$ cat src/rtl/instr_encoder.sv
// Instruction encoder and instruction-memory loader: assembles descriptors into MIPS words
// and writes them to consecutive addresses from a programmable base.
module instr_encoder #(
   parameter int unsigned ADDR_W = 8
) (
   input  logic              clk,
   input  logic              rst_n,
   input  logic              start,
   input  logic [ADDR_W-1:0] base_addr,
   input  logic              in_valid,
   output logic              in_ready,
   input  logic              in_last,
   input  logic [3:0]        op_sel,
   input  logic [4:0]        rs,
   input  logic [4:0]        rt,
   input  logic [4:0]        rd,
   input  logic [15:0]       imm,
   input  logic [25:0]       target,
   output logic              im_we,
   output logic [ADDR_W-1:0] im_addr,
   output logic [31:0]       im_wdata,
   output logic [ADDR_W:0]   count,
   output logic              done,
   output logic              err,
   output logic [1:0]        err_code
);

   localparam logic [1:0] StIdle = 2'd0;
   localparam logic [1:0] StRun  = 2'd1;
   localparam logic [1:0] StDone = 2'd2;
   localparam logic [1:0] StErr  = 2'd3;

   localparam logic [ADDR_W:0] Full = {1'b1, {ADDR_W{1'b0}}};

   logic [1:0]        state_q, state_d;
   logic [ADDR_W-1:0] ptr_q, ptr_d;
   logic [ADDR_W:0]   count_q, count_d;
   logic              we_q, we_d;
   logic [ADDR_W-1:0] addr_q, addr_d;
   logic [31:0]       wdata_q, wdata_d;
   logic [1:0]        code_q, code_d;
   logic [31:0]       word;
   logic              legal;
   logic              full;

   always_comb begin
      legal = 1'b1;
      word  = '0;
      case (op_sel)
         4'd0:    word = {6'b000000, rs, rt, rd, 5'b0, 6'b100001};
         4'd1:    word = {6'b000000, rs, rt, rd, 5'b0, 6'b100011};
         4'd2:    word = {6'b001101, rs, rt, imm};
         4'd3:    word = {6'b001001, rs, rt, imm};
         4'd4:    word = {6'b100011, rs, rt, imm};
         4'd5:    word = {6'b101011, rs, rt, imm};
         4'd6:    word = {6'b000100, rs, rt, imm};
         4'd7:    word = {6'b000010, target};
         4'd8:    word = {6'b001000, rs, rt, imm};
         4'd9:    word = {6'b001111, 5'b0, rt, imm};
         default: legal = 1'b0;
      endcase
   end

   assign full     = (count_q == Full);
   assign in_ready = (state_q == StRun) && !start && !full;

   // start wins over any same-cycle descriptor; in_ready is already low then
   always_comb begin
      state_d = state_q;
      ptr_d   = ptr_q;
      count_d = count_q;
      we_d    = 1'b0;
      addr_d  = addr_q;
      wdata_d = wdata_q;
      code_d  = code_q;
      if (start) begin
         state_d = StRun;
         ptr_d   = base_addr;
         count_d = '0;
         code_d  = 2'b00;
      end else if (state_q == StRun && in_valid) begin
         if (full) begin
            state_d = StErr;
            code_d  = 2'b10;
         end else if (legal) begin
            we_d    = 1'b1;
            addr_d  = ptr_q;
            wdata_d = word;
            ptr_d   = ptr_q + 1'b1;
            count_d = count_q + 1'b1;
            if (in_last) state_d = StDone;
         end else begin
            state_d = StErr;
            code_d  = 2'b01;
         end
      end
   end

   always_ff @(posedge clk or negedge rst_n) begin
      if (!rst_n) begin
         state_q <= StIdle;
         ptr_q   <= '0;
         count_q <= '0;
         we_q    <= 1'b0;
         addr_q  <= '0;
         wdata_q <= '0;
         code_q  <= 2'b00;
      end else begin
         state_q <= state_d;
         ptr_q   <= ptr_d;
         count_q <= count_d;
         we_q    <= we_d;
         addr_q  <= addr_d;
         wdata_q <= wdata_d;
         code_q  <= code_d;
      end
   end

   assign im_we    = we_q;
   assign im_addr  = addr_q;
   assign im_wdata = wdata_q;
   assign count    = count_q;
   assign done     = (state_q == StDone);
   assign err      = (state_q == StErr);
   assign err_code = code_q;

endmodule

$ cat config.mk
export PLATFORM = asap7
export DESIGN_NAME = instr_encoder
export DESIGN_NICKNAME = d
export VERILOG_FILES = /design/src/rtl/instr_encoder.sv
export SDC_FILE = /design/constraint.sdc
export NUM_CORES = 1
export LEC_CHECK = 0
export BUFFER_PORTS_ARGS = -buffer_cell BUFx2_ASAP7_75t_R
export CAP_MARGIN = 20
export CORE_MARGIN = 1
export CORE_UTILIZATION = 48
export CORNER = BC
export DETAILED_ROUTE_END_ITERATION = 7
export PLACE_DENSITY = 0.84
export RECOVER_POWER = 25
export SLEW_MARGIN = 5
export SYNTH_ARGS = -nofsm -noshare
export SYNTH_HDL_FRONTEND = slang
export SYNTH_SLANG_ARGS = --single-unit
$ cat constraint.sdc
# times in ps, capacitances in fF
create_clock -name clk -period 187 [get_ports clk]
set_input_delay 37.4 -clock clk [delete_from_list [all_inputs] [get_ports clk]]
set_output_delay 37.4 -clock clk [all_outputs]
set_load 3 [all_outputs]
==> reports/qor.txt, run 1 <==
largest net degree at the start of global routing - 62
routed wl M3 - 729 um
ratio of cells with drive above 1 in the final layout - 48.08%
Root Driver - BUFx2
Unique masters post-synth - 43
number of global-route vias before repair - 4532
H-tree Lvls - 3
highest-delay cell along the critical path - DFFASRHQNx1
Syn Inst Count - 382
endpoints failing hold - 0
DR pass1 iterations - 4
hold depth - 3
crit end category - output port
CTS tree - built
area added between synthesis and finish - 40.38%
Clock Power Share - 24.3%
Yosys top cell area share - 43.10%
combinational power share - 39.2%
asr flop ratio synth - 100.0%
global-route wire length before repair - 2223 um
CTS sink cnt - 61
Placeable Area - 108.0 um2
insertion delay to the later sink of the worst-skew pair - 46 ps
Reg-to-Reg Start - count[6]
register area share after synthesis - 43.10%
hold slack - 1.926 ps
Antenna diodes - 0
port buffer count - 127
Tmin final - 215.2 ps
post-DP HPWL - 1042 um
most instantiated cells after synthesis - INVx1, DFFASRHQNx1, OA21x2
RSZ-0062 raised after global routing - yes
layout net count - 693
Tot GR Track Use - 10.70%
Max Cap Viol - 0
Synth Register Bits - 61
Clock Pin Slew Worst Setup and Hold Paths - 27 ps
FF-to-FF End - im_wdata[5]
Worst Hold Class - primary input to register
Sw Share - 35.56%
NetSw - 0.0005915 W
Synth area leaders - DFFASRHQNx1, OA21x2, AOI21x1
synthesized area per cell - 0.1405 um2
Setup Viol. Count Final - 52
leading cell type by number of instances after synthesis - INVx1
critical path's largest stage delay - 52 ps
Mapped Area - 53.65 um2
Max Slew Vio Count - 0
kind of critical path - register to output port
Top delay family on crit path - simple AND/OR/NAND/NOR gates
width of the die - 12.57 um
area leader, netlist - DFFASRHQNx1
global route overflow - 0
hold path startpoint - target[23]
Buf/Inv on CP - 1
Critical Path RT - 150 ps
top fanout value on the critical path - 3
internal power - 0.001072 W
Initial DRC Count - 154
clk_skew - 4.284 ps
Leak - 43.25 nW
max-slew headroom at the worst pin - 34.09%
Primary FF master, synth - DFFASRHQNx1
status - finished, violations left
Routed WL per cell - 2.106 um
worst reg-to-reg path cell count - 8
DR WL M4 - 207 um
Routed M2 length - 448 um
Ports - 129
highest metal used - M5
drt drc - 0
Detail Route Antenna Nets - 0
pwr dens - 22080 mW/mm2
Reg power frac - 36.5%
final setup margin - -28.22 ps
Via density - 6.979
Final TNS setup - -717.9 ps
Vias - 4885
maximum clock rate - 4.646 GHz
Final Wtd Congestion - 0.5504
CP arrival - 178 ps
Pwr Total - 0.001663 W
crit share post-route - 115.1%
Initial Utilization - 49.66%
# rows - 38
die area - 158.1 um2
crit-path cells - NAND2x1, OR5x2, AND4x1, BUFx3
Slew @ Worst Pin - 210.9 ps
Reg2Reg Setup Slack - -20 ps
Hold Path Sink - im_wdata[23]
total CTS buffers - 9
worst slack, placed - -4.156 ps
CTS max path bufs - 2
critical path launch point type - register
Die H - 12.57 um
total wire length - 1474 um
Synth warnings - 1
Peak VDD IR - 8.704 mV
failing checks - setup timing
-- how the worst max path moves through the flow --
stage,cells after the start,start,slack (ps),end
floorplan,5,count[4],0.2,in_ready
detailed placement,6,op_sel[1],-4,im_addr[7]
global placement,5,op_sel[2],-1,count[6]
global route,4,count[6],-34,in_ready
finish,4,count[6],-28,in_ready
CTS,4,count[5],-26,in_ready
-- layer usage --
metal,up-vias,GRT usage [%]
M1,1764,-
M2,2555,23.33
M3,473,21.79
M4,93,3.156
M5,0,4.097
M6,0,0
M7,-,0
-- final cells by class --
type	count	area, um2
Tie cell	62	2.712
Timing Repair Buffer	193	16.90
Multi-Input combinational cell	220	25.00
Inverter	69	3.251
Clock inverter	3	0.2624
Tap cell	76	2.216
Clock buffer	13	1.531
Fill cell	506	32.72
Sequential cell	61	23.12
Timing Repair inverter	3	0.3208
-- repair_timing --
| action | CTS | global route |
|---|---|---|
| hold buffers | 0 | 0 |
| setup buffers | 14 | 14 |
| resized for setup | 24 | 40 |
| pin swaps | 26 | 18 |
| gates cloned | 5 | 1 |
| endpoints found under the setup margin | 23 | 59 |
-- flip-flops by register name, indices dropped and copies added, names as in the netlist --
| register | count |
|---|---|
| count | 9 |
| ptr_q | 8 |
| im_addr | 8 |
| err_code | 2 |
| im_we | 1 |
| state_q | 2 |
| im_wdata | 31 |
-- logic make-up after synthesis --
family	after synthesis	synth area share (%)
simple gates	82	15.30
flops	61	43.10
compound gates	136	29.89
other cells	2	0.1630
xor+xnor	2	0.5978
buf+inv	99	10.95
-- power by group through the flow --
| stage | clock (W) | sequential (W) | combinational [W] |
|---|---|---|---|
| 6_report | 0.000405 | 0.000607 | 0.000651 |
| 5_1_grt | 0.000417 | 0.000614 | 0.000679 |
| 4_1_cts | 0.000398 | 0.000606 | 0.000638 |
| 3_5_place_dp | 0 | 0.000620 | 0.000628 |
| 3_3_place_gp | 0 | 0.000617 | 0.000620 |
| 2_1_floorplan | 0 | 0.000609 | 0.000430 |
-- per-stage QoR --
step	std cells	utilization [%]	area (um2)
6_report	700	69.72	75.32
5_1_grt	700	69.72	75.32
4_1_cts	688	67.56	72.99
3_5_place_dp	654	63.87	69.01
3_3_place_gp	654	63.87	69.01
2_1_floorplan	442	-	56.32
-- worst reg2reg max path: stages, from the launching register on --
cell and delay, ps:
DFFASRHQNx1 52, NAND2x1 9, OR5x2 41, BUFx3 16
BUFx6f 14, NAND2x2 22, BUFx6f 23, INVx6 8
AOI21x1 10
-- layout by cell type (no fill, tap or decap), types with 7 or more instances in the layout --
master,instances
BUFx2,132
INVx1,62
DFFASRHQNx1,61
TIEHIx1,61
BUFx3,41
OA21x2,38
BUFx6f,28
AOI21x1,25
AO21x1,23
AND3x1,13
OR3x1,10
OA211x2,10
AOI22x1,10
AND2x2,9
AO32x1,9
OR4x1,8
NAND2x1,7
NOR2x1,7
Power figures use the tool's default switching activity.
==> inputs of run 2 (changes only) <==
--- a/config.mk
+++ b/config.mk
@@ -7,6 +7,7 @@
 export LEC_CHECK = 0
 export BUFFER_PORTS_ARGS = -buffer_cell BUFx2_ASAP7_75t_R
 export CAP_MARGIN = 20
+export CORE_ASPECT_RATIO = 0.9
 export CORE_MARGIN = 1
 export CORE_UTILIZATION = 48
 export CORNER = BC
==> run 2 against run 1 <==
Compared with the run above:
- the run still ends with setup timing unresolved
- critical path depth stayed put
- register-to-register slack is essentially flat
- first-iteration DRC count fell by 37%
- worst setup slack better by 2.6 ps
- via count is 1.5% lower
- sequential power barely moved
- hold slack better by 2.2 ps
==> reports/qor.txt, run 2 (synthesis gave the netlist of run 1 again) <==
global route overflow - 0 (unchanged)
highest-delay cell along the critical path - DFFASRHQNx1 (unchanged)
critical path's largest stage delay - 53 ps (was 52 ps)
area added between synthesis and finish - 41.71% (was 40.38%)
Routed WL per cell - 1.974 um (was 2.106 um)
top fanout value on the critical path - 4 (was 3)
Via density - 6.824 (was 6.979)
Ports - 129 (unchanged)
total wire length - 1392 um (was 1474 um)
CTS sink cnt - 61 (unchanged)
port buffer count - 127 (unchanged)
Leak - 43.99 nW (was 43.25 nW)
# rows - 36 (was 38)
crit share post-route - 113.7% (was 115.1%)
Final Wtd Congestion - 0.5589 (was 0.5504)
critical path launch point type - register (unchanged)
Critical Path RT - 150 ps (about the same)
CTS max path bufs - 2 (unchanged)
Tmin final - 212.6 ps (was 215.2 ps)
Multi-input gate area - 24.82 um2 (was 25.00 um2)
Initial Utilization - 49.86% (was 49.66%)
insertion delay to the later sink of the worst-skew pair - 46 ps (about the same)
# fillers - 484 (was 506)
Slew @ Worst Pin - 109.3 ps (was 210.9 ps)
Tot GR Track Use - 9.985% (was 10.70%)
endpoints failing hold - 0 (unchanged)
worst reg-to-reg path cell count - 8 (unchanged)
Placeable Area - 107.6 um2 (was 108.0 um2)
Clock Pin Slew Worst Setup and Hold Paths - 16 ps (was 27 ps)
Final TNS setup - -761.9 ps (was -717.9 ps)
worst slack, placed - -0.9262 ps (was -4.156 ps)
H-tree Lvls - 3 (unchanged)
final setup margin - -25.58 ps (was -28.22 ps)
Peak VDD IR - 13.10 mV (was 8.704 mV)
Max Cap Viol - 0 (unchanged)
Vias - 4811 (was 4885)
Antenna diodes - 0 (unchanged)
crit-path cells - NAND2x1, OR5x2, AND4x1, BUFx3 (unchanged)
hold depth - 3 (unchanged)
max-slew headroom at the worst pin - 65.85% (was 34.09%)
failing checks - setup timing (unchanged)
clk_skew - 3.235 ps (was 4.284 ps)
RSZ-0062 raised after global routing - yes (unchanged)
status - finished, violations left (unchanged)
drt drc - 0 (unchanged)
crit end category - output port (unchanged)
Detail Route Antenna Nets - 0 (unchanged)
Pwr Total - 0.001691 W (was 0.001663 W)
largest net degree at the start of global routing - 34 (was 62)
kind of critical path - register to output port (unchanged)
post-DP HPWL - 1033 um (was 1042 um)
CTS tree - built (unchanged)
Initial DRC Count - 97 (was 154)
layout net count - 702 (was 693)
Setup Viol. Count Final - 55 (was 52)
Root Driver - BUFx4 (was BUFx2)
maximum clock rate - 4.704 GHz (was 4.646 GHz)
total CTS buffers - 9 (unchanged)
commonest non-fill, non-tap cell in the layout - BUFx2 (unchanged)
global-route wire length before repair - 2087 um (was 2223 um)
Worst Hold Class - primary input to register (unchanged)
commonest non-fill, non-tap cells in the layout - BUFx2, INVx1, DFFASRHQNx1, TIEHIx1, BUFx3 (unchanged)
register area - 23.12 um2 (unchanged)
ratio of cells with drive above 1 in the final layout - 47.71% (was 48.08%)
die area - 158.1 um2 (about the same)
Die H - 12.03 um (was 12.57 um)
Max Slew Vio Count - 0 (unchanged)
pwr dens - 22240 mW/mm2 (was 22080 mW/mm2)
DR pass1 iterations - 4 (unchanged)
max reg flops - 31 (unchanged)
width of the die - 13.14 um (was 12.57 um)
CP arrival - 175 ps (was 178 ps)
number of global-route vias before repair - 4389 (was 4532)
-- run 2: cell types whose count changed in the layout (fill, tap and decap cells not counted), moves of 2 or more --
cell	change
BUFx2	-5
BUFx12f	+2
INVx5	-3
BUFx4	+9
BUFx3	+7
INVx1	+3
INVx4	-2
-- run 2: layout make-up --
cell class / instances / share of cell area, %
tie cells: 62 / 3.567
clock inverters: 2 / 0.1918
inverters: 69 / 4.123
multi-input cells: 220 / 32.64
repair inverters: 1 / 0.1151
well taps: 72 / 2.761
flip-flops and latches: 61 / 30.41
clock buffers: 14 / 2.378
repair buffers: 204 / 23.82
-- run 2: final timing paths --
path                       startpoint            to  slack [ps]
max                          count[5]      in_ready         -26
min                        target[23]  im_wdata[23]           4
max reg2reg                  count[5]   im_wdata[6]         -19
min reg2reg                im_addr[3]    im_addr[3]          39
max in group asynchronous       rst_n    im_addr[3]         107
min in group asynchronous       rst_n      count[3]           4
-- run 2: report_power, final --
group          internal, W  switching (W)  leakage, nW
clock             0.000246       0.000183         1.59
combinational     0.000321       0.000334         35.3
sequential        0.000550      0.0000560         7.10
-- run 2: critical path, delay by kind of cell (launching register included) --
kind / cells / cell delay, ps
buffers and inverters: 1 / 15
flip-flops: 1 / 53
AND/OR/NAND/NOR: 3 / 60
-- run 2: repair_timing --
action | CTS | global route
setup buffers | 4 | 24
hold endpoints to repair | 11 | 0
hold buffers | 1 | 0
gates cloned | 0 | 5
pin swaps | 2 | 39
gates resized for setup | 3 | 41
setup endpoints to repair | 5 | 46
-- run 2: per-layer routing --
| metal | track usage (%) | routed length [um] |
|---|---|---|
| M7 | 0 | 0 |
| M6 | 0 | 0 |
| M5 | 3.996 | 80 |
| M4 | 2.514 | 177 |
| M3 | 20.19 | 686 |
| M2 | 22.11 | 448 |
-- run 2: per-stage QoR --
step	instances	hold slack (ps)	util [%]	area (um2)
3_5_place_dp	655	39.78	64.38	69.27
5_1_grt	705	2.897	70.66	76.03
2_1_floorplan	442	20.50	-	56.32
6_report	705	4.134	70.66	76.03
3_3_place_gp	655	39.37	64.38	69.27
4_1_cts	676	3.424	66.63	71.69
==> inputs of run 3 (changes only) <==
--- a/config.mk
+++ b/config.mk
@@ -7,13 +7,16 @@
 export LEC_CHECK = 0
 export BUFFER_PORTS_ARGS = -buffer_cell BUFx2_ASAP7_75t_R
 export CAP_MARGIN = 20
+export CELL_PAD_IN_SITES_DETAIL_PLACEMENT = 0
+export CELL_PAD_IN_SITES_GLOBAL_PLACEMENT = 2
 export CORE_ASPECT_RATIO = 0.9
 export CORE_MARGIN = 1
-export CORE_UTILIZATION = 48
+export CORE_UTILIZATION = 36
 export CORNER = BC
 export DETAILED_ROUTE_END_ITERATION = 7
-export PLACE_DENSITY = 0.84
+export PLACE_DENSITY = 0.92
 export RECOVER_POWER = 25
+export REMOVE_ABC_BUFFERS = 1
 export SLEW_MARGIN = 5
 export SYNTH_ARGS = -nofsm -noshare
 export SYNTH_HDL_FRONTEND = slang
==> constraint.sdc (replaced) <==
# times in ps, capacitances in fF
create_clock -name clk -period 270 [get_ports clk]
set_input_delay 54 -clock clk [delete_from_list [all_inputs] [get_ports clk]]
set_output_delay 54 -clock clk [all_outputs]
set_load 3 [all_outputs]
==> run 3 against run 2 <==
Compared with the run above:
- the run now ends clean
- global-route usage shrank 1.8 points
- power shrank 33%
- design area shrank 10%
- die area grew 28%
- worst setup slack gained 42 ps
- hold slack gained 16 ps
- sequential share of layout area grew 3.5 points
- sequential power shrank 30%
- count of clock-buffer cells in the layout is the same
- wire length shrank 4.5%
- highest routed layer unchanged
- first-iteration DRC count grew 37%
- core utilization shrank 24 points
==> reports/qor.txt, run 3 (synthesis gave the netlist of run 1 again) <==
# hold bufs at CTS - 0 (was 1)
commonest non-fill, non-tap cells in the layout - BUFx2, INVx1, DFFASRHQNx1, TIEHIx1, OA21x2 (was BUFx2, INVx1, DFFASRHQNx1, TIEHIx1, BUFx3)
post-DP HPWL - 994.9 um (was 1033 um)
Peak VDD IR - 3.878 mV (was 13.10 mV)
Placed Cells - 636 (was 655)
Multi-input gate area - 24.57 um2 (was 24.82 um2)
cell area after placement - 66.32 um2 (was 69.27 um2)
critical path launch point type - register (unchanged)
clk_skew - 2.906 ps (was 3.235 ps)
global-route wire length before repair - 2107 um (was 2087 um)
CTS max path bufs - 2 (unchanged)
Post-CTS Setup Inserts - 0 (was 4)
insertion delay to the later sink of the worst-skew pair - 46 ps (about the same)
CP arrival - 199 ps (was 175 ps)
Final TNS setup - 0 ps (was -761.9 ps)
critical path's largest stage delay - 61 ps (was 53 ps)
Vias - 4420 (was 4811)
Tot GR Track Use - 8.208% (was 9.985%)
DR pass1 iterations - 3 (was 4)
# fillers - 803 (was 484)
CTS tree - built (unchanged)
Top delay family on crit path - simple AND/OR/NAND/NOR gates (unchanged)
Tmin final - 253.1 ps
port buffer count - 127 (unchanged)
maximum clock rate - 3.950 GHz
Root Driver - BUFx4 (unchanged)
Post-CTS Resized - 0 (was 3)
pwr dens - 16530 mW/mm2 (was 22240 mW/mm2)
H-tree Lvls - 3 (unchanged)
largest net degree at the start of global routing - 62 (was 34)
Critical Path RT - 216 ps (was 150 ps)
cell area after layout - 68.22 um2 (was 76.03 um2)
hold slack - 20.53 ps (was 4.134 ps)
layout net count - 637 (was 702)
Initial Utilization - 36.97% (was 49.86%)
Routed WL per cell - 2.040 um (was 1.974 um)
status - completed (was finished, violations left)
endpoints failing hold - 0 (unchanged)
Worst Hold Class - primary input to register (unchanged)
drt drc - 0 (unchanged)
Max Cap Viol - 0 (unchanged)
commonest non-fill, non-tap cell in the layout - BUFx2 (unchanged)
Via density - 6.779 (was 6.824)
Setup Viol. Count Final - 0 (was 55)
crit end category - output port (unchanged)
crit share post-route - 93.76%
max-slew headroom at the worst pin - 32.09% (was 65.85%)
Max Slew Vio Count - 0 (unchanged)
RSZ-0062 raised after global routing - no (was yes)
Placeable Area - 145.1 um2 (was 107.6 um2)
width of the die - 14.87 um (was 13.14 um)
Ports - 129 (unchanged)
kind of critical path - register to output port (unchanged)
Final Wtd Congestion - 0.5387 (was 0.5589)
global route overflow - 0 (unchanged)
Clock Pin Slew Worst Setup and Hold Paths - 16 ps (about the same)
crit-path cells - NAND3x1, OR5x2, AND4x1, BUFx2 (was NAND2x1, OR5x2, AND4x1, BUFx3)
area added between synthesis and finish - 27.15% (was 41.71%)
Buf/Inv on CP - 1 (unchanged)
number of global-route vias before repair - 4233 (was 4389)
total CTS buffers - 9 (unchanged)
highest-delay cell along the critical path - DFFASRHQNx1 (unchanged)
Antenna diodes - 0 (unchanged)
Die H - 13.58 um (was 12.03 um)
Initial DRC Count - 133 (was 97)
CTS sink cnt - 61 (unchanged)
max reg flops - 31 (unchanged)
top fanout value on the critical path - 7 (was 4)
# rows - 42 (was 36)
die area - 201.9 um2 (was 158.1 um2)
Detail Route Antenna Nets - 0 (unchanged)
register area - 23.12 um2 (unchanged)
Slew @ Worst Pin - 217.3 ps (was 109.3 ps)
Pwr Total - 0.001127 W (was 0.001691 W)
ratio of cells with drive above 1 in the final layout - 41.20% (was 47.71%)
Leak - 32.27 nW (was 43.99 nW)
final cell count without fillers - 652 (was 705)
total wire length - 1330 um (was 1392 um)
-- run 3: cell count changes in the layout (fill, tap and decap cells not counted), sizes merged --
cell / before / now
BUF: 218 / 154
INV: 72 / 71
-- run 3: per-stage QoR --
stage               worst slack (ps)  util [%]
finish                         16.86     47.01
global route                   10.52     47.01
CTS                            16.08     47.02
detailed placement             44.61     45.70
global placement               45.86     45.70
floorplan                      12.69         -
-- run 3: worst register-to-register path, delay by kind of cell, from the launching register on --
kind / cells / stage delay (ps)
buffers and inverters: 2 / 55
AO/OA/AOI/OAI: 2 / 29
flip-flops: 1 / 61
AND/OR/NAND/NOR: 2 / 74
-- run 3: final cells by class --
class / instances / area share (%)
timing repair buffer: 140 / 15.22
tap: 84 / 3.591
clock inverter: 2 / 0.2351
multi-input combinational: 220 / 36.01
clock buffer: 14 / 2.565
tie: 62 / 3.975
sequential: 61 / 33.90
inverter: 69 / 4.510
-- run 3: power by group --
group / total [W] / internal (W) / switching, W
Clock: 0.000291 / 0.000162 / 0.000128
Sequential: 0.000424 / 0.000382 / 0.0000420
Combinational: 0.000413 / 0.000197 / 0.000216
-- run 3: per-layer routing --
metal,share of wire (%),wire length (um),vias up,GRT usage [%]
M3,46,617,286,16.09
M6,0,0,0,0
M5,7.1,94,0,3.963
M4,8.5,113,96,2.411
M1,-,-,1652,-
M7,0,0,-,0
M2,38,504,2386,17.85
-- run 3: worst paths after layout --
kind	from	to	slack [ps]	depth (start not counted)
worst max-delay path	count[0]	in_ready	17	4
worst max register to register	count[0]	im_wdata[17]	44	6
worst min-delay path	target[22]	im_wdata[22]	21	3
worst min register to register	im_addr[3]	im_addr[3]	40	1
min in group asynchronous	rst_n	im_wdata[24]	56	2
max in group asynchronous	rst_n	ptr_q[4]	167	2
